===== src/rtl/fb_access_arbiter_if.sv =====
// Custom-instruction handshake between the NIOS core and the frame-buffer
// arbiter: a start/done pair with two operand words and one status word.
`timescale 1ns/1ps

interface fb_access_arbiter_if;
   logic        start;
   logic [31:0] dataa;
   logic [31:0] datab;
   logic        done;
   logic [31:0] result;

   // NIOS side: issues commands and waits for completion
   modport master (
      output start,
      output dataa,
      output datab,
      input  done,
      input  result
   );

   // Arbiter side: accepts commands and reports status
   modport slave (
      input  start,
      input  dataa,
      input  datab,
      output done,
      output result
   );
endinterface


===== src/rtl/fb_access_arbiter.sv =====
// Frame-buffer access arbiter: shares one 4096x1 RAM between the fixed-timing
// VGA scan-out reader (always wins) and the NIOS custom-instruction writer,
// which drops 32 pixel bits into the buffer only while the scan is outside
// the image window.
`timescale 1ns/1ps

module fb_access_arbiter #(
   parameter int ADDR_W = 12,
   parameter int WORD_W = 32,
   parameter int IMG_W  = 64,
   parameter int IMG_H  = 64
) (
   input  logic              clk,
   input  logic              reset,
   fb_access_arbiter_if.slave ci,
   input  logic [9:0]        counter_x,
   input  logic [9:0]        counter_y,
   input  logic              in_display_area,
   output logic [ADDR_W-1:0] ram_addr,
   output logic              ram_data,
   output logic              ram_wren,
   input  logic              ram_q,
   output logic              pixel_bit,
   output logic              pixel_valid
);

   localparam int XW    = $clog2(IMG_W);
   localparam int YW    = $clog2(IMG_H);
   localparam int IDX_W = $clog2(WORD_W);

   localparam logic [9:0]        IMG_W_C  = 10'(IMG_W);
   localparam logic [9:0]        IMG_H_C  = 10'(IMG_H);
   localparam logic [ADDR_W-1:0] MAX_BASE = ADDR_W'(IMG_W * IMG_H - WORD_W);
   localparam logic [IDX_W-1:0]  IDX_LAST = IDX_W'(WORD_W - 1);
   localparam logic [7:0]        BITS_ALL = 8'(WORD_W);

   typedef enum logic [1:0] {
      IDLE,
      CHECK,
      WRITE,
      DONE
   } state_t;

   state_t state;
   state_t state_next;

   logic              start_q;
   logic [ADDR_W-1:0] base;
   logic              hi_err;
   logic [WORD_W-1:0] data;
   logic [IDX_W-1:0]  idx;
   logic [15:0]       stall;
   logic              win_q;

   logic              win;
   logic              accept;
   logic              range_bad;
   logic              write_now;
   logic [ADDR_W-1:0] scan_addr;

   // The scan address is rebuilt from the counters every cycle, so it can
   // never drift from the raster even after a reset in mid-frame.
   assign win       = in_display_area && (counter_x < IMG_W_C) && (counter_y < IMG_H_C);
   assign scan_addr = ADDR_W'({counter_y[YW-1:0], counter_x[XW-1:0]});
   assign accept    = ci.start && !start_q && (state == IDLE);
   assign range_bad = hi_err || (base > MAX_BASE);
   assign write_now = (state == WRITE) && !win;

   // State register; reset abandons any write in progress without a done pulse
   always_ff @(posedge clk or negedge reset) begin
      if (!reset) begin
         state <= IDLE;
      end else begin
         state <= state_next;
      end
   end

   // Next-state logic and the RAM port mux; the scan read always wins the port
   always_comb begin
      state_next = state;
      ram_addr   = scan_addr;
      ram_data   = 1'b0;
      ram_wren   = 1'b0;
      ci.done    = (state == DONE);

      if (write_now) begin
         ram_addr = base + ADDR_W'(idx);
         ram_data = data[idx];
         ram_wren = 1'b1;
      end

      case (state)
         IDLE: begin
            if (accept) begin
               state_next = CHECK;
            end
         end
         CHECK: begin
            state_next = range_bad ? DONE : WRITE;
         end
         WRITE: begin
            if (write_now && (idx == IDX_LAST)) begin
               state_next = DONE;
            end
         end
         DONE: begin
            state_next = IDLE;
         end
         default: begin
            state_next = IDLE;
         end
      endcase
   end

   // Command capture, bit index and stall counting for the write sequence
   always_ff @(posedge clk or negedge reset) begin
      if (!reset) begin
         start_q <= 1'b0;
         base    <= '0;
         hi_err  <= 1'b0;
         data    <= '0;
         idx     <= '0;
         stall   <= '0;
      end else begin
         start_q <= ci.start;
         case (state)
            IDLE: begin
               if (accept) begin
                  base   <= ci.dataa[ADDR_W-1:0];
                  hi_err <= |ci.dataa[31:ADDR_W];
                  data   <= ci.datab;
                  idx    <= '0;
                  stall  <= '0;
               end
            end
            WRITE: begin
               if (win) begin
                  if (stall != 16'hFFFF) begin
                     stall <= stall + 16'd1;
                  end
               end else if (idx != IDX_LAST) begin
                  idx <= idx + IDX_W'(1);
               end
            end
            default: begin
            end
         endcase
      end
   end

   // Status word is captured on the way into DONE and then held; range_bad is
   // only ever true when arriving from CHECK, so it doubles as the error flag
   always_ff @(posedge clk or negedge reset) begin
      if (!reset) begin
         ci.result <= '0;
      end else if ((state_next == DONE) && (state != DONE)) begin
         ci.result <= {stall, (range_bad ? 8'h00 : BITS_ALL), 7'b0, range_bad};
      end
   end

   // Scan-out pipeline: RAM read takes one cycle, the output register a second
   always_ff @(posedge clk or negedge reset) begin
      if (!reset) begin
         win_q       <= 1'b0;
         pixel_valid <= 1'b0;
         pixel_bit   <= 1'b0;
      end else begin
         win_q       <= win;
         pixel_valid <= win_q;
         pixel_bit   <= ram_q;
      end
   end

endmodule


===== src/flat_wrapper.sv =====
// flat-port wrapper written by rule: the top's interface ports become plain ports
module fb_access_arbiter_flat 
#(
   parameter int ADDR_W = 12,
   parameter int WORD_W = 32,
   parameter int IMG_W  = 64,
   parameter int IMG_H  = 64
)
  (clk, reset, counter_x, counter_y, in_display_area, ram_addr, ram_data, ram_wren, ram_q, pixel_bit, pixel_valid, ci_start, ci_dataa, ci_datab, ci_done, ci_result);
  fb_access_arbiter_if ci_i ();
  input  logic clk;
  input  logic reset;
  input  logic [9:0] counter_x;
  input  logic [9:0] counter_y;
  input  logic in_display_area;
  output logic [ADDR_W-1:0] ram_addr;
  output logic ram_data;
  output logic ram_wren;
  input  logic ram_q;
  output logic pixel_bit;
  output logic pixel_valid;
  input wire logic [$bits(ci_i.start)-1:0] ci_start;
  input wire logic [$bits(ci_i.dataa)-1:0] ci_dataa;
  input wire logic [$bits(ci_i.datab)-1:0] ci_datab;
  output wire logic [$bits(ci_i.done)-1:0] ci_done;
  output wire logic [$bits(ci_i.result)-1:0] ci_result;
  assign ci_i.start = ci_start;
  assign ci_i.dataa = ci_dataa;
  assign ci_i.datab = ci_datab;
  assign ci_done = ci_i.done;
  assign ci_result = ci_i.result;
  fb_access_arbiter #(.ADDR_W(ADDR_W), .WORD_W(WORD_W), .IMG_W(IMG_W), .IMG_H(IMG_H)) u_core (.clk(clk), .reset(reset), .ci(ci_i), .counter_x(counter_x), .counter_y(counter_y), .in_display_area(in_display_area), .ram_addr(ram_addr), .ram_data(ram_data), .ram_wren(ram_wren), .ram_q(ram_q), .pixel_bit(pixel_bit), .pixel_valid(pixel_valid));
endmodule

===== config.mk =====
export PLATFORM = asap7
export DESIGN_NAME = fb_access_arbiter_flat
export DESIGN_NICKNAME = d
export VERILOG_FILES = /design/src/rtl/fb_access_arbiter_if.sv /design/src/rtl/fb_access_arbiter.sv /design/src/flat_wrapper.sv
export SDC_FILE = /design/constraint.sdc
export NUM_CORES = 1
export LEC_CHECK = 0
export BUFFER_PORTS_ARGS = -buffer_cell BUFx2_ASAP7_75t_R
export CAP_MARGIN = 5
export CORE_ASPECT_RATIO = 1.5
export CORE_MARGIN = 1
export CORE_UTILIZATION = 25
export CORNER = TC
export DETAILED_ROUTE_END_ITERATION = 16
export PLACE_DENSITY_LB_ADDON = 0.15
export SYNTH_ARGS = -nofsm -noshare
export SYNTH_HDL_FRONTEND = slang
export SYNTH_SLANG_ARGS = --single-unit

===== constraint.sdc =====
# times in ps, capacitances in fF
create_clock -name clk -period 380 [get_ports clk]
set_input_delay 57 -clock clk [delete_from_list [all_inputs] [get_ports clk]]
set_output_delay 57 -clock clk [all_outputs]
set_load 0.5 [all_outputs]

===== asap7_excerpts/config.mk =====
# From asap7/config.mk (excerpt)
# The design's config.mk overrides what is set with ?=.
export DONT_USE_CELLS          = *x1p*_ASAP7* *xp*_ASAP7*
export DONT_USE_CELLS          += SDF* ICG*
export MIN_ROUTING_LAYER       ?= M2
export MIN_CLK_ROUTING_LAYER   ?= M4
export MAX_ROUTING_LAYER       ?= M7

===== asap7_excerpts/tech.lef =====
# From asap7/lef/asap7_tech_1x_201209.lef (excerpt)
LAYER M2
  TYPE ROUTING ;
  DIRECTION HORIZONTAL ;
  WIDTH 0.018 ;
  PITCH 0.045 0.036 ;
END M2
LAYER M3
  TYPE ROUTING ;
  DIRECTION VERTICAL ;
  PITCH 0.036 ;
  WIDTH 0.018 ;
END M3
LAYER M4
  TYPE ROUTING ;
  DIRECTION HORIZONTAL ;
  PITCH 0.048 ;
  WIDTH 0.024 ;
END M4
LAYER M5
  TYPE ROUTING ;
  DIRECTION VERTICAL ;
  PITCH 0.048 ;
  WIDTH 0.024 ;
END M5
LAYER M6
  TYPE ROUTING ;
  DIRECTION HORIZONTAL ;
  PITCH 0.064 ;
  WIDTH 0.032 ;
END M6
LAYER M7
  TYPE ROUTING ;
  DIRECTION VERTICAL ;
  PITCH 0.064 ;
  WIDTH 0.032 ;
  TYPE ROUTING ;
  DIRECTION VERTICAL ;
END M7
# From asap7/lef/asap7sc7p5t_28_R_1x_220121a.lef (excerpt)
SITE asap7sc7p5t
  CLASS CORE ;
  SIZE 0.054 BY 0.270 ;
END asap7sc7p5t

===== asap7_excerpts/setRC.tcl =====
# From asap7/setRC.tcl (excerpt)
# Resistance in kohm and capacitance in fF, per um of wire. Final timing uses extracted values instead.
set_layer_rc -layer M2 -resistance 4.62311E-02 -capacitance 1.84542E-01
set_layer_rc -layer M3 -resistance 3.63251E-02 -capacitance 1.53955E-01
set_layer_rc -layer M4 -resistance 2.03083E-02 -capacitance 1.89434E-01
set_layer_rc -layer M5 -resistance 1.93005E-02 -capacitance 1.71593E-01
set_layer_rc -layer M6 -resistance 1.18619E-02 -capacitance 1.76146E-01
set_layer_rc -layer M7 -resistance 1.25311E-02 -capacitance 1.47030E-01
set_wire_rc -signal -resistance 3.23151E-02 -capacitance 1.73323E-01
set_wire_rc -clock -resistance 5.13971E-02 -capacitance 1.44549E-01

===== asap7_excerpts/cells.lib =====
/* Parts of the Liberty data used for synthesis and timing (excerpt, values as in the source).
   Cells: for some kinds of gate, the type with the most total area after synthesis of run 1. It
   also covers part of the worst setup path after synthesis of run 1. Some of that path's arcs have
   their delay table, with only the index points near the path's slews and loads. Where several
   tables fit an arc's edges, the slowest sets its delay; tables that set no delay on this path are
   left out. All files have the units and conditions of the first. Other cells, attributes and
   tables are omitted. */
/* asap7/lib/NLDM/asap7sc7p5t_AO_RVT_TT_nldm_211120.lib.gz */
library (asap7sc7p5t_AO_RVT_TT_nldm_211120) {
  delay_model : table_lookup;
  capacitive_load_unit (1,ff);
  leakage_power_unit : "1pW";
  time_unit : "1ps";
  voltage_unit : "1V";
  nom_temperature : 25;
  nom_voltage : 0.7;
  operating_conditions (PVT_0P7V_25C) {
    process : 1;
    temperature : 25;
    voltage : 0.7;
  }
  lu_table_template (delay_template_7x7_x1) {
    variable_1 : input_net_transition;
    variable_2 : total_output_net_capacitance;
  }
  cell (AO21x1_ASAP7_75t_R) {
    area : 0.08748;
    leakage_power () {
      value : 121.333;
    }
    pin (Y) {
      direction : output;
      function : "(A1 * A2) + (B)";
      timing () {
        related_pin : "A2";
        timing_sense : positive_unate;
        timing_type : combinational;
        cell_rise (delay_template_7x7_x1) {
          index_1 ("5, 10");
          index_2 ("0.72, 1.44");
          values ( \
            "16.8038, 20.1051", \
            "18.3292, 21.6238" \
          );
        }
      }
    }
    pin (A1) {
      direction : input;
      capacitance : 0.556025;
    }
    pin (A2) {
      direction : input;
      capacitance : 0.57002;
    }
    pin (B) {
      direction : input;
      capacitance : 0.570737;
    }
  }
}
/* asap7/lib/NLDM/asap7sc7p5t_INVBUF_RVT_TT_nldm_220122.lib.gz */
library (asap7sc7p5t_INVBUF_RVT_TT_nldm_211120) {
  lu_table_template (delay_template_7x7_x1) {
    variable_1 : input_net_transition;
    variable_2 : total_output_net_capacitance;
  }
  cell (BUFx2_ASAP7_75t_R) {
    area : 0.0729;
    pin (Y) {
      direction : output;
      function : "A";
      timing () {
        related_pin : "A";
        timing_sense : positive_unate;
        timing_type : combinational;
        cell_fall (delay_template_7x7_x1) {
          index_1 ("20, 40, 80");
          index_2 ("5.76, 11.52");
          values ( \
            "32.0155, 41.7962", \
            "38.7057, 48.4234", \
            "48.1008, 57.9234" \
          );
        }
      }
    }
    pin (A) {
      direction : input;
      capacitance : 0.534279;
    }
  }
}
/* asap7/lib/NLDM/asap7sc7p5t_SEQ_RVT_TT_nldm_220123.lib */
library (asap7sc7p5t_SEQ_RVT_TT_nldm_220123) {
  cell (DFFASRHQNx1_ASAP7_75t_R) {
    area : 0.37908;
    leakage_power () {
      value : 288.555;
    }
    pin (QN) {
      direction : output;
      function : "IQN";
    }
    pin (CLK) {
      direction : input;
      capacitance : 0.462899;
    }
    pin (D) {
      direction : input;
      capacitance : 0.561679;
    }
    pin (RESETN) {
      direction : input;
      capacitance : 0.73979;
    }
    pin (SETN) {
      direction : input;
      capacitance : 1.07945;
    }
    ff (IQN,IQNN) {
      clear : "!SETN";
      clocked_on : "CLK";
      next_state : "!D";
      preset : "!RESETN";
    }
  }
}
/* asap7/lib/NLDM/asap7sc7p5t_SIMPLE_RVT_TT_nldm_211120.lib.gz */
library (asap7sc7p5t_SIMPLE_RVT_TT_nldm_211120) {
  lu_table_template (delay_template_7x7_x1) {
    variable_1 : input_net_transition;
    variable_2 : total_output_net_capacitance;
  }
  cell (NAND2x1_ASAP7_75t_R) {
    area : 0.08748;
    leakage_power () {
      value : 91.2355;
    }
    pin (Y) {
      direction : output;
      function : "(!A) + (!B)";
    }
    pin (A) {
      direction : input;
      capacitance : 0.990183;
    }
    pin (B) {
      direction : input;
      capacitance : 0.990331;
    }
  }
  cell (NOR2x1_ASAP7_75t_R) {
    area : 0.08748;
    pin (Y) {
      direction : output;
      function : "(!A * !B)";
      timing () {
        related_pin : "A";
        timing_sense : negative_unate;
        timing_type : combinational;
        cell_rise (delay_template_7x7_x1) {
          index_1 ("20, 40, 80");
          index_2 ("0.72, 1.44, 2.88");
          values ( \
            "13.4771, 16.6966, 22.4117", \
            "16.7342, 20.6124, 27.3509", \
            "20.8504, 25.9927, 34.468" \
          );
        }
      }
    }
    pin (A) {
      direction : input;
      capacitance : 1.00136;
    }
    pin (B) {
      direction : input;
      capacitance : 1.01718;
    }
  }
  cell (XOR2x2_ASAP7_75t_R) {
    area : 0.16038;
    pin (Y) {
      direction : output;
      function : "(A * !B) + (!A * B)";
      timing () {
        related_pin : "B";
        timing_sense : negative_unate;
        timing_type : combinational;
        when : "A";
        cell_rise (delay_template_7x7_x1) {
          index_1 ("10, 20, 40");
          index_2 ("1.44, 2.88");
          values ( \
            "34.2749, 38.0655", \
            "37.7394, 41.5295", \
            "43.6157, 47.4716" \
          );
        }
      }
    }
    pin (A) {
      direction : input;
      capacitance : 0.920837;
    }
    pin (B) {
      direction : input;
      capacitance : 0.972031;
    }
  }
}

# Yosys cells after proc, flatten, opt, wreduce, memory -nomap -nowiden
# Cells that the tools add are included.
[word_totals] regBits=97 input_bits=89 output_inout_bits=49
[op_classes] n_addsub=3 order_cmp=4 eq_ne=13 muxes=18 n_reduce_logical=16
[op_table] cell="16-bit two-way mux" n=3
[op_table] cell="16-bit one-hot mux with 2 select lines" n=1
[op_table] cell="10-bit by 7-bit less-than comparator with 1-bit output, second input constant" n=2
[op_table] cell="20-bit OR reduction" n=1
[op_table] cell="16-bit by 1-bit adder with 16-bit output, second input constant" n=1
[op_table] cell="16-bit != test, second input constant" n=1
[op_table] cell="5-bit two-way mux" n=3
[op_table] cell="12-bit by 5-bit adder with 12-bit output" n=1
[op_table] cell="12-bit > comparator, second input constant" n=1
[op_table] cell="12-bit two-way mux" n=1
[op_table] cell="5-bit one-hot mux with 2 select lines" n=1
[op_table] cell="2-bit != test, second input constant" n=4
[op_table] cell="2-bit one-hot mux with 4 select lines" n=1
[op_table] cell="4-bit AND reduction" n=2
[op_table] cell="1-bit logical AND" n=7
[op_table] cell="2-bit equality test, second input constant" n=3
[op_table] cell="5-bit by 6-bit less-than comparator with 1-bit output, second input constant" n=1
[op_table] cell="6-bit two-way mux" n=1
[op_table] cell="5-bit by 1-bit adder with 5-bit output, second input constant" n=1
[op_table] cell="1-bit binary-select mux with 5-bit select" n=1
[op_table] cell="5-bit equality test, second input constant" n=1
[op_table] cell="5-bit != test, second input constant" n=1
[op_table] cell="1-bit two-way mux" n=4
[op_table] cell="2-bit two-way mux" n=2
[op_table] cell="7 further kinds" n=9

# Longest topological paths before layout
# Gate-level depths: netlist of run 1.
[logic_depth] word_depth=10 depth_mapped=10 ltp_nobuf=8

# Least setup slack after synthesis of run 1
# OpenSTA, ideal clock, no wires.
[synth_path] path_kind="register -> output" from="register u_core.idx[0]" to="output ram_addr[10]" arrival_ps=352.8 t_required_ps=323.0 path_slack_ps=-29.8 stages_incl_launch_ff=11 path_cell_list="DFFASRHQNx1 -> BUFx2 -> BUFx2 -> NOR2x1 -> FAx1 -> MAJx2 -> MAJx2 -> MAJx2 -> OR3x1 -> XOR2x2 -> AO21x1"
[synth_via] elab_chain_len=2
[synth_rtl] element="from (decl)" line_no="fb_access_arbiter.sv:51" rtl="logic [IDX_W-1:0] idx;"
[synth_rtl] element="from (signal assigned)" line_no="fb_access_arbiter.sv:142" rtl="idx <= idx + IDX_W'(1);"
[synth_rtl] element="12-bit by 5-bit adder with 12-bit output" line_no="fb_access_arbiter.sv:87" rtl="ram_addr = base + ADDR_W'(idx);"
[synth_rtl] element="12-bit two-way mux" line_no="fb_access_arbiter.sv:86" rtl="if (write_now) begin"
[synth_rtl] element="to (decl)" line_no="flat_wrapper.sv:16" rtl="output logic [ADDR_W-1:0] ram_addr;"
# Every way passes these cells.

# Worst setup path after layout of run 1
# Same ends and word-level chain as after synthesis.

# Use of the excerpt's cells after synthesis of run 1
[synth_cell_usage] lib_cell="DFFASRHQNx1" n=90 area_um2=34.117
[synth_cell_usage] lib_cell="AO21x1" n=60 area_um2=5.249
[synth_cell_usage] lib_cell="NAND2x1" n=39 area_um2=3.412
[synth_cell_usage] lib_cell="NOR2x1" n=37 area_um2=3.237
[synth_cell_usage] lib_cell="BUFx2" n=44 area_um2=3.208
[synth_cell_usage] lib_cell="XOR2x2" n=13 area_um2=2.085
[synth_cell_usage] lib_cell="other types (31)" n=237 area_um2=22.278
[synth_cell_usage] lib_cell="all cells" n=520 area_um2=73.585

# Slew, load and delay along the worst setup path after synthesis of run 1
# OpenSTA, ideal clock, no wires.
[synth_path_start] path_kind="register -> output" launch_clock_arrival_ps=0.0
[synth_path_arcs] lib_cell="DFFASRHQNx1" arc="CLK -> QN" edge_in_out="rise -> fall" input_transition_ps=0.0 load_fF=1.12 cell_delay_ps=53.9 t_out_ps=53.9
[synth_path_arcs] lib_cell="BUFx2" arc="A -> Y" edge_in_out="fall -> fall" input_transition_ps=24.9 load_fF=7.95 cell_delay_ps=37.4 t_out_ps=91.2
[synth_path_arcs] lib_cell="BUFx2" arc="A -> Y" edge_in_out="fall -> fall" input_transition_ps=31.0 load_fF=6.91 cell_delay_ps=37.6 t_out_ps=128.8
[synth_path_arcs] lib_cell="NOR2x1" arc="A -> Y" edge_in_out="fall -> rise" input_transition_ps=27.7 load_fF=1.49 cell_delay_ps=18.4 t_out_ps=147.3
[synth_path_arcs] lib_cell="FAx1" arc="CI -> CON" edge_in_out="rise -> fall" input_transition_ps=26.6 load_fF=1.92 cell_delay_ps=28.2 t_out_ps=175.5
[synth_path_arcs] lib_cell="MAJx2" arc="C -> Y" edge_in_out="fall -> fall" input_transition_ps=41.8 load_fF=0.96 cell_delay_ps=36.0 t_out_ps=211.5
[synth_path_arcs] lib_cell="MAJx2" arc="C -> Y" edge_in_out="fall -> fall" input_transition_ps=10.9 load_fF=1.93 cell_delay_ps=30.2 t_out_ps=241.7
[synth_path_arcs] lib_cell="MAJx2" arc="C -> Y" edge_in_out="fall -> fall" input_transition_ps=14.1 load_fF=1.57 cell_delay_ps=30.2 t_out_ps=271.9
[synth_path_arcs] lib_cell="OR3x1" arc="B -> Y" edge_in_out="fall -> fall" input_transition_ps=12.8 load_fF=0.96 cell_delay_ps=30.5 t_out_ps=302.3
[synth_path_arcs] lib_cell="XOR2x2" arc="B -> Y" edge_in_out="fall -> rise" input_transition_ps=13.8 load_fF=0.57 cell_delay_ps=33.3 t_out_ps=335.6
[synth_path_arcs] lib_cell="AO21x1" arc="A2 -> Y" edge_in_out="rise -> rise" input_transition_ps=9.3 load_fF=0.50 cell_delay_ps=17.1 t_out_ps=352.8
[synth_path_end] arrival_ps=352.8 t_required_ps=323.0 path_slack_ps=-29.8

==> impl_metrics.yaml, run 1 <==
worst_setup_path:
  crit_path_top_delay_cell: "DFFASRHQNx1"
  crit_arrival_ps: 384
  crit_path_start: "u_core.idx[0]$_DFFE_PN0P_"
  r2r_end: "u_core.stall[9]$_DFFE_PN0P_"
  timing_worst_setup_path_type: "flip-flop to output port"
  reg2reg_from: "u_core.stall[1]$_DFFE_PN0P_"
  critPathMaxFanout: 2
  worst-path-stages: 9
  cp-start-kind: "flip-flop"
  rrSetupSlack_ps: 41
  slowest_delay_ps: 73
  path_cells: "NOR2x2, FAx1, MAJx2, MAJx2, MAJx2, OR3x1, XOR2x2, AO21x1, BUFx3"
  r2r_cells: 6
  crit_end: "ram_addr[10]"
  cp.required_ps: 323
  cp-end-kind: "output port"
  cp_common_cell: "MAJx2"
  cp_top_family: "adder cells"
  crit_buf_inv: 1
floorplanning:
  die_x_um: 16.01
  initial_core_util_pct: 25.41
  dieHeight_um: 23.01
  io_pins: 138
  fp.coreArea_um2: 289.6
  rows: 77
  die_area_um2: 368.4
cts:
  path_clk_slew_ps: 28
  clock-root-buffer: "BUFx4"
  cts_buffers: 9
  clock_latency_ps: 68
  clockBufferDepth: 2
  h-tree-depth: 3
  numClockSinks: 90
  cts_tree: "done"
global_routing:
  grt_pass1_wl_mm: 2.732
  grt_pass1_vias: 5446
  grt_max_degree: 49
  grt_use_total_pct: 5.861
  grt-ovfl-total: 0
yosys:
  avgSynthCellArea_um2: 0.1415
  netlist_area_um2: 73.59
  netlist_instances: 520
  ys_ff_latch: 90
  yosysUniqueCellTypes: 37
  ys_warn_count: 1
  ys_seq_area_share_pct: 46.36
routing:
  drt_iter0_drc: 91
  wl_per_cell_um: 1.859
  top_layer_used: "M5"
  postRouteAntennaNets: 0
  vias_per_cell: 5.771
  vias: 5338
  wl_m4_um: 95
  wirelength_mm: 1.720
  m3WireLength_um: 893
  first_pass_iters: 3
  m2Wirelength_um: 625
  drc_errors: 0
sta:
  relSlewSlack_pct: 52.40
  setup_viol: 11
  worst_slack_ps: -61.11
  tns_ps: -459.9
  finalMaxSlewViolations: 0
  fin_crit_sh_pct: 116.1
  final_hold_viol_count: 0
  finalClockSkew_ps: 4.603
  rsz0062_at_grt: "yes"
  max_freq_ghz: 2.267
  period_needed_ps: 441.1
  tightest_slew_ps: 152.3
  hold-worst-slack_ps: 3.464
placement:
  hpwl_mm: 1.322
  place.gp.congestion: 0.5373
  dpl.cell_count: 875
  port_buffers: 123
power_and_ir_drop:
  cellLeakagePower_nw: 65.11
  powerDensity_nw_per_um2: 14850
  peakVddDrop_mv: 2.502
final_layout:
  final_common_cell: "BUFx2"
  drive_gt1_share_pct: 41.89
  final_cell_mix: "BUFx2 (139), DFFASRHQNx1 (90), TIEHIx1 (90)"
  n_antenna_cell: 0
  utilization_pct: 32.74
  num-fill-cells: 1485
  nets: 858
  stdcell_count: 925
  syn_to_final_growth_pct: 28.89
job:
  drv_cap: 0
min_path:
  hold_class: "input pin to asynchronous set/reset pin"
run_status:
  status: "complete, but fails checks"
  violations: "negative setup slack"
-- through the flow --
stage | setup WS (ps) | area, um^2 | power [mW]
final | -61.11 | 94.84 | 1.408
after CTS | -64.14 | 92.89 | 1.414
after floorplan | -6.226 | 78.38 | 1.076
after global placement | 8.427 | 90.08 | 1.212
after detailed placement | 7.043 | 90.08 | 1.215
after global routing | -77.21 | 94.84 | 1.474
-- worst min path at each step --
| stage | startpoint | endpoint | slack (ps) |
|---|---|---|---|
| after floorplan | reset | u_core.base[0]$_DFFE_PN0P_ | 36 |
| after global routing | ci_datab[22] | u_core.data[22]$_DFFE_PN0P_ | 0.02 |
| after global placement | u_core.win_q$_DFF_PN0_ | u_core.pixel_valid$_DFF_PN0_ | 48 |
| after CTS | ci_dataa[11] | u_core.base[11]$_DFFE_PN0P_ | 0.8 |
| final | reset | u_core.ci.result[28]$_DFFE_PN0P_ | 3 |
| after detailed placement | u_core.win_q$_DFF_PN0_ | u_core.pixel_valid$_DFF_PN0_ | 49 |
-- worst reg2reg max path, stage by stage, from the launching register on --
cell and delay, ps:
DFFASRHQNx1 78, OR4x1 49, OR5x1 64, NOR2x1 43, OR2x2 45, AO21x1 22, OA21x2 21
-- synthesized netlist by cell type --
cell type | number | area share [%]
AND3x1 | 13 | 1.5
NOR2x1 | 37 | 4.4
TIELOx1 | 1 | 0.059
FAx1 | 1 | 0.28
AOI22x1 | 1 | 0.20
AO211x2 | 1 | 0.32
OR3x2 | 1 | 0.14
AO21x1 | 60 | 7.1
AOI21x1 | 3 | 0.48
INVx3 | 1 | 0.099
TIEHIx1 | 1 | 0.059
OR5x1 | 8 | 1.3
XOR2x2 | 13 | 2.8
OA211x2 | 20 | 3.2
BUFx12f | 2 | 0.71
BUFx3 | 1 | 0.12
OR5x2 | 1 | 0.18
OAI21x1 | 7 | 1.1
MAJx2 | 5 | 0.89
BUFx6f | 2 | 0.40
AOI211x1 | 2 | 0.48
OR4x1 | 16 | 2.2
BUFx2 | 44 | 4.4
DFFASRHQNx1 | 90 | 46
AND5x1 | 1 | 0.16
NAND3x1 | 1 | 0.22
XNOR2x2 | 6 | 1.3
NAND2x1 | 39 | 4.6
AO32x1 | 2 | 0.32
OR3x1 | 20 | 2.4
OA222x2 | 1 | 0.24
OA21x2 | 25 | 3.5
NAND2x2 | 1 | 0.20
OR2x2 | 10 | 1.2
AND2x2 | 35 | 4.2
AND4x1 | 1 | 0.14
INVx1 | 47 | 2.8
-- cells by family after synthesis --
kind of cell | Yosys count | synth area share, %
and+or+nand+nor | 184 | 22.83
AOI/OAI and AO/OA | 122 | 16.90
buffers and inverters | 97 | 8.480
DFF | 90 | 46.36
xor gates and xnor gates | 19 | 4.141
other | 2 | 0.1189
adders and majority gates | 6 | 1.169
-- layer usage --
| metal | global-route usage (%) | vias to the layer above |
|---|---|---|
| M1 | - | 2109 |
| M2 | 11.30 | 2912 |
| M3 | 12.47 | 226 |
| M4 | 2.000 | 91 |
| M5 | 2.840 | 0 |
| M6 | 0 | 0 |
| M7 | 0 | - |
-- flip-flops by register name, summed over array words and instances, names as in the netlist --
name	count
u_core.base	12
u_core.ci.result	18
u_core.data	32
u_core.hi_err	1
u_core.idx	5
u_core.pixel_bit	1
u_core.pixel_valid	1
u_core.stall	16
u_core.start_q	1
u_core.state	2
u_core.win_q	1
-- repair_timing --
| item | in CTS | in global routing |
|---|---|---|
| hold buffers | 4 | 23 |
| hold endpoints to repair | 2 | 23 |
| setup buffers | 6 | 5 |
| endpoints found under the setup margin | 12 | 12 |
| resized for setup | 14 | 1 |
| pin swaps | 22 | 3 |
-- cell type report --
cell class	count	area, um^2	area share, %
multi-input combinational	331	33.33	35.14
tap	154	4.491	4.735
timing repair buffer	184	14.55	15.34
tie	104	4.549	4.796
inverter	48	2.143	2.260
clock buffer	13	1.575	1.660
sequential	90	34.12	35.97
clock inverter	1	0.08748	0.09224
-- where the power goes --
part | switching [mW] | internal [mW] | leakage, nW | total (mW)
registers | 0.0834 | 0.417 | 15.1 | 0.500
clock network | 0.0936 | 0.0773 | 2.10 | 0.171
logic | 0.322 | 0.415 | 47.9 | 0.737
Power figures use the tool's default switching activity.
==> inputs of run 2 (changes only) <==
- MAX_ROUTING_LAYER: unset -> M5
==> impl_metrics.yaml, run 2 (synthesis results as in run 1) <==
run_status:
  status: "complete, but fails checks"
  violations: "negative setup slack"
routing:
  vias_per_cell: 5.748
  first_pass_iters: 3
  drc_errors: 0
  wirelength_mm: 1.723
  drt_iter0_drc: 99
  wl_m4_um: 77
  wl_per_cell_um: 1.851
  postRouteAntennaNets: 0
  m2Wirelength_um: 641
  vias: 5351
  m3WireLength_um: 884
final_layout:
  drive_gt1_share_pct: 41.96
  syn_to_final_growth_pct: 29.60
  regMostFlops: "u_core.data"
  final_cell_mix: "BUFx2 (141), DFFASRHQNx1 (90), TIEHIx1 (90)"
  stdcell_area_um2: 95.37
  n_antenna_cell: 0
  final_common_cell: "BUFx2"
  nets: 862
  largest_reg_flops: 32
  utilization_pct: 32.93
  top_regs: "u_core.data (32), u_core.ci.result (18), u_core.stall (16)"
cts:
  numClockSinks: 90
  cts_buffers: 9
  clock-root-buffer: "BUFx4"
  cts_tree: "done"
  clockBufferDepth: 2
  path_clk_slew_ps: 28
  h-tree-depth: 3
  clock_latency_ps: 68
floorplanning:
  initial_core_util_pct: 25.41
  fp.coreArea_um2: 289.6
  die_x_um: 16.01
  rows: 77
  dieHeight_um: 23.01
  io_pins: 138
  die_area_um2: 368.4
sta:
  finalClockSkew_ps: 4.201
  relSlewSlack_pct: 50.12
  tns_ps: -461.0
  worst_slack_ps: -58.19
  max_freq_ghz: 2.282
  rsz0062_at_grt: "yes"
  fin_crit_sh_pct: 115.3
  tightest_slew_ps: 159.6
  final_hold_viol_count: 0
  setup_viol: 11
  finalMaxSlewViolations: 0
  period_needed_ps: 438.2
worst_setup_path:
  cp.required_ps: 323
  reg2reg_from: "u_core.stall[1]$_DFFE_PN0P_"
  rrSetupSlack_ps: 41
  r2r_end: "u_core.stall[13]$_DFFE_PN0P_"
  slowest_delay_ps: 73
  cp-start-kind: "flip-flop"
  crit_path_top_delay_cell: "DFFASRHQNx1"
  cp_top_family: "simple AND/OR/NAND/NOR gates"
  path_cells: "BUFx3, OA222x2, OR5x1, AND4x1, OR3x1, XOR2x2, AO21x1, BUFx3"
  critPathMaxFanout: 5
  timing_worst_setup_path_type: "flip-flop to output port"
  cp_common_cell: "BUFx3"
  r2r_cells: 6
  crit_buf_inv: 2
  crit_arrival_ps: 381
  cp-end-kind: "output port"
placement:
  port_buffers: 123
  place.gp.congestion: 0.5683
  hpwl_mm: 1.308
  post-place-ws_ps: 8.144
  placed_cell_area_um2: 90.08
power_and_ir_drop:
  power.total_mw: 1.423
  peakVddDrop_mv: 2.892
  powerDensity_nw_per_um2: 14920
  cellLeakagePower_nw: 65.68
global_routing:
  grt_use_total_pct: 7.615
  grt_pass1_wl_mm: 2.708
  grt_pass1_vias: 5426
  grt-ovfl-total: 0
  grt_max_degree: 49
job:
  drv_cap: 0
min_path:
  hold_class: "input pin to asynchronous set/reset pin"
[run 2: changes by cell type in the layout (fill, tap and decap cells not counted)]
cell	change
AND4x1	+1
AND4x2	-1
BUFx10	-1
BUFx2	+2
BUFx3	-2
BUFx4f	+1
BUFx6f	+3
BUFx8	+1
INVx3	+2
INVx4	-1
INVx5	+1
NAND2x1	+2
NAND2x2	-2
[run 2: how the worst max path moves through the flow]
stage	from	endpoint	slack, ps	cells past startpoint
2_1_floorplan	u_core.idx[0]$_DFFE_PN0P_	ram_addr[10]	-6	10
3_3_place_gp	u_core.idx[1]$_DFFE_PN0P_	ram_addr[9]	8	8
3_5_place_dp	u_core.idx[1]$_DFFE_PN0P_	ram_addr[9]	8	8
4_1_cts	u_core.idx[0]$_DFFE_PN0P_	ram_addr[9]	-64	8
5_1_grt	u_core.base[0]$_DFFE_PN0P_	ram_addr[10]	-77	9
6_report	u_core.idx[0]$_DFFE_PN0P_	ram_addr[9]	-58	8
[run 2: cell type report]
cell class,instances,area (um^2)
Inverter,48,2.143
Tap cell,154,4.491
Sequential cell,90,34.12
Multi-Input combinational cell,331,33.20
Fill cell,1475,194.3
Clock inverter,3,0.2479
Tie cell,104,4.549
Timing Repair Buffer,188,15.08
Clock buffer,13,1.545
[run 2: report_power, final]
part	internal, mW	switching (mW)
sequential	0.417	0.0818
combinational	0.424	0.324
clock	0.0776	0.0983
total	0.919	0.504
[run 2: through the flow]
stage | hold slack (ps) | instances
detailed placement | 48.13 | 875
CTS | 0.1634 | 909
global route | 0.02638 | 931
floorplan | 35.84 | 622
global placement | 48.39 | 875
finish | 0.6893 | 931
[run 2: what timing repair did]
| item | 4_1_cts | 5_1_grt |
|---|---|---|
| hold endpoints to repair | 4 | 22 |
| hold buffers | 6 | 22 |
| gates cloned | 1 | 0 |
| gates resized for setup | 12 | 0 |
| pin swaps | 15 | 3 |
| endpoints found under the setup margin | 13 | 11 |
| setup buffers | 11 | 1 |
[run 2: metal layers]
metal  track usage (%)  part of all wire, %
M2               11.32                   37
M6                   -                    0
M5               3.460                  7.0
M3               12.30                   51
M7                   -                    0
M4               1.516                  4.5
==> inputs of run 3 (changes only) <==
- CTS_BUF_LIST: unset -> BUFx16f_ASAP7_75t_R
==> impl_metrics.yaml, run 3 (synthesis results as in run 1) <==
worst_setup_path:
  crit_arrival_ps: 355
  worst-path-stages: 9
  cp.required_ps: 323
  rrSetupSlack_ps: 36
  r2r_cells: 9
  path_cells: "NOR2x2, FAx1, MAJx2, MAJx2, MAJx2, OR3x1, XOR2x2, AO21x1, BUFx3"
  timing_worst_setup_path_type: "flip-flop to output port"
  crit_buf_inv: 1
  crit_path_top_delay_cell: "DFFASRHQNx1"
  reg2reg_from: "u_core.idx[0]$_DFFE_PN0P_"
  critPathMaxFanout: 2
  cp-start-kind: "flip-flop"
  cp_common_cell: "MAJx2"
  crit_end: "ram_addr[10]"
  cp-end-kind: "output port"
  cp_top_family: "adder cells"
  slowest_delay_ps: 71
  crit_path_start: "u_core.idx[0]$_DFFE_PN0P_"
  r2r_end: "u_core.ci.result[25]$_DFFE_PN0P_"
floorplanning:
  die_x_um: 16.01
  io_pins: 138
  dieHeight_um: 23.01
  initial_core_util_pct: 25.41
  rows: 77
  die_area_um2: 368.4
  fp.coreArea_um2: 289.6
sta:
  fin_crit_sh_pct: 108.5
  setup_viol: 10
  final_hold_viol_count: 0
  finalMaxSlewViolations: 0
  hold-worst-slack_ps: 10.64
  worst_slack_ps: -32.38
  max_freq_ghz: 2.425
  rsz0062_at_grt: "yes"
  period_needed_ps: 412.4
  tightest_slew_ps: 159.5
  relSlewSlack_pct: 50.16
  finalClockSkew_ps: 3.734
final_layout:
  syn_to_final_growth_pct: 28.93
  num-fill-cells: 1460
  final_common_cell: "BUFx2"
  n_antenna_cell: 0
  drive_gt1_share_pct: 39.84
  regMostFlops: "u_core.data"
  nets: 833
  utilization_pct: 32.75
  top_regs: "u_core.data (32), u_core.ci.result (18), u_core.stall (16)"
  largest_reg_flops: 32
  final_cell_mix: "BUFx2 (112), DFFASRHQNx1 (90), TIEHIx1 (90)"
global_routing:
  grt_use_total_pct: 7.538
  grt.m3_usage_pct: 12.10
  grt-ovfl-total: 0
  grt_pass1_wl_mm: 2.680
  grt_max_degree: 49
  grt_util_m4_pct: 1.695
  grt-busiest-layer: "M3"
  groute.layer.m2.usage_pct: 11.27
  grt_pass1_vias: 5317
cts:
  path_clk_slew_ps: 12
  h-tree-depth: 3
  clockBufferDepth: 2
  clock_latency_ps: 49
  cts_buffers: 9
  numClockSinks: 90
  clock-root-buffer: "BUFx16f"
  cts_tree: "done"
routing:
  vias_per_cell: 5.774
  drt_iter0_drc: 94
  drc_errors: 0
  postRouteAntennaNets: 0
  wl_per_cell_um: 1.916
  first_pass_iters: 4
  vias: 5208
  wirelength_mm: 1.728
power_and_ir_drop:
  clkPwrFrac_pct: 18.7
  intPower_mw: 1.008
  powerDensity_nw_per_um2: 16140
  cellLeakagePower_nw: 66.70
  sequentialPowerShare_pct: 33.2
  peakVddDrop_mv: 4.044
  switchingPower_mw: 0.5232
  pwr-share-comb_pct: 48.2
  switching_share_pct: 34.17
run_status:
  status: "complete, but fails checks"
  violations: "negative setup slack"
job:
  drv_cap: 0
placement:
  hpwl_mm: 1.308
  place.gp.congestion: 0.5683
  port_buffers: 123
min_path:
  hold_class: "input pin to flip-flop"
[run 3: cell count changes in the layout (fill, tap and decap cells not counted), moves of 2 or more]
cell / previous run / this run
BUFx8: 2 / 0
BUFx16f: 0 / 9
BUFx3: 39 / 37
BUFx4: 9 / 2
BUFx2: 141 / 112
INVx2: 1 / 4
[run 3: per-layer routing]
layer | vias up | routed length [um]
M5 | 0 | 121
M2 | 2842 | 631
M7 | - | 0
M6 | 0 | 0
M1 | 2061 | -
M4 | 98 | 88
M3 | 207 | 887
[run 3: power by group through the flow]
stage	clock network, mW	registers (mW)	logic, mW
after CTS	0.293	0.509	0.723
after global placement	0	0.513	0.699
after floorplan	0	0.491	0.584
final	0.286	0.508	0.738
after detailed placement	0	0.513	0.702
after global routing	0.303	0.517	0.779
[run 3: worst min path at each step]
stage                            from                           end  cells past startpoint
6_report                        ram_q    u_core.pixel_bit$_DFF_PN0_                      1
5_1_grt                         ram_q    u_core.pixel_bit$_DFF_PN0_                      1
4_1_cts                         ram_q    u_core.pixel_bit$_DFF_PN0_                      1
3_5_place_dp   u_core.win_q$_DFF_PN0_  u_core.pixel_valid$_DFF_PN0_                      1
3_3_place_gp   u_core.win_q$_DFF_PN0_  u_core.pixel_valid$_DFF_PN0_                      1
2_1_floorplan                   reset    u_core.base[0]$_DFFE_PN0P_                      0
[run 3: worst reg2reg max path: stages (launching register included)]
cell	delay, ps
DFFASRHQNx1	71
BUFx6f	31
BUFx3	20
BUFx3	18
OR3x1	29
OR2x2	26
NOR2x1	22
AO32x1	37
BUFx6f	35
OA21x2	37
[run 3: final cells by class]
cell class	count	area, um^2	area share, %
well taps	154	4.491	4.733
clock inverters	7	0.4666	0.4918
flip-flops and latches	90	34.12	35.96
multi-input cells	331	33.27	35.07
tie cells	104	4.549	4.795
inverters	48	2.143	2.259
clock buffers	9	2.887	3.043
repair buffers	159	12.95	13.65
[run 3: per-stage QoR]
step / setup slack [ps] / setup TNS [ps] / cell area [um^2] / instances / total power, mW
finish: -32.38 / -187.3 / 94.87 / 902 / 1.531
global route: -45.58 / -289.6 / 94.87 / 902 / 1.599
CTS: -37.64 / -250.4 / 94.11 / 896 / 1.525
detailed placement: 8.144 / 0 / 90.08 / 875 / 1.214
global placement: 8.402 / 0 / 90.08 / 875 / 1.212
floorplan: -6.226 / -6.226 / 78.38 / 622 / 1.076
[run 3: timing repair]
action                                  CTS  global route
gates cloned                              0             3
pin swaps                                18             3
setup buffers                             5             4
hold buffers                              0             0
endpoints found under the setup margin    9            10
resized for setup                        11             7
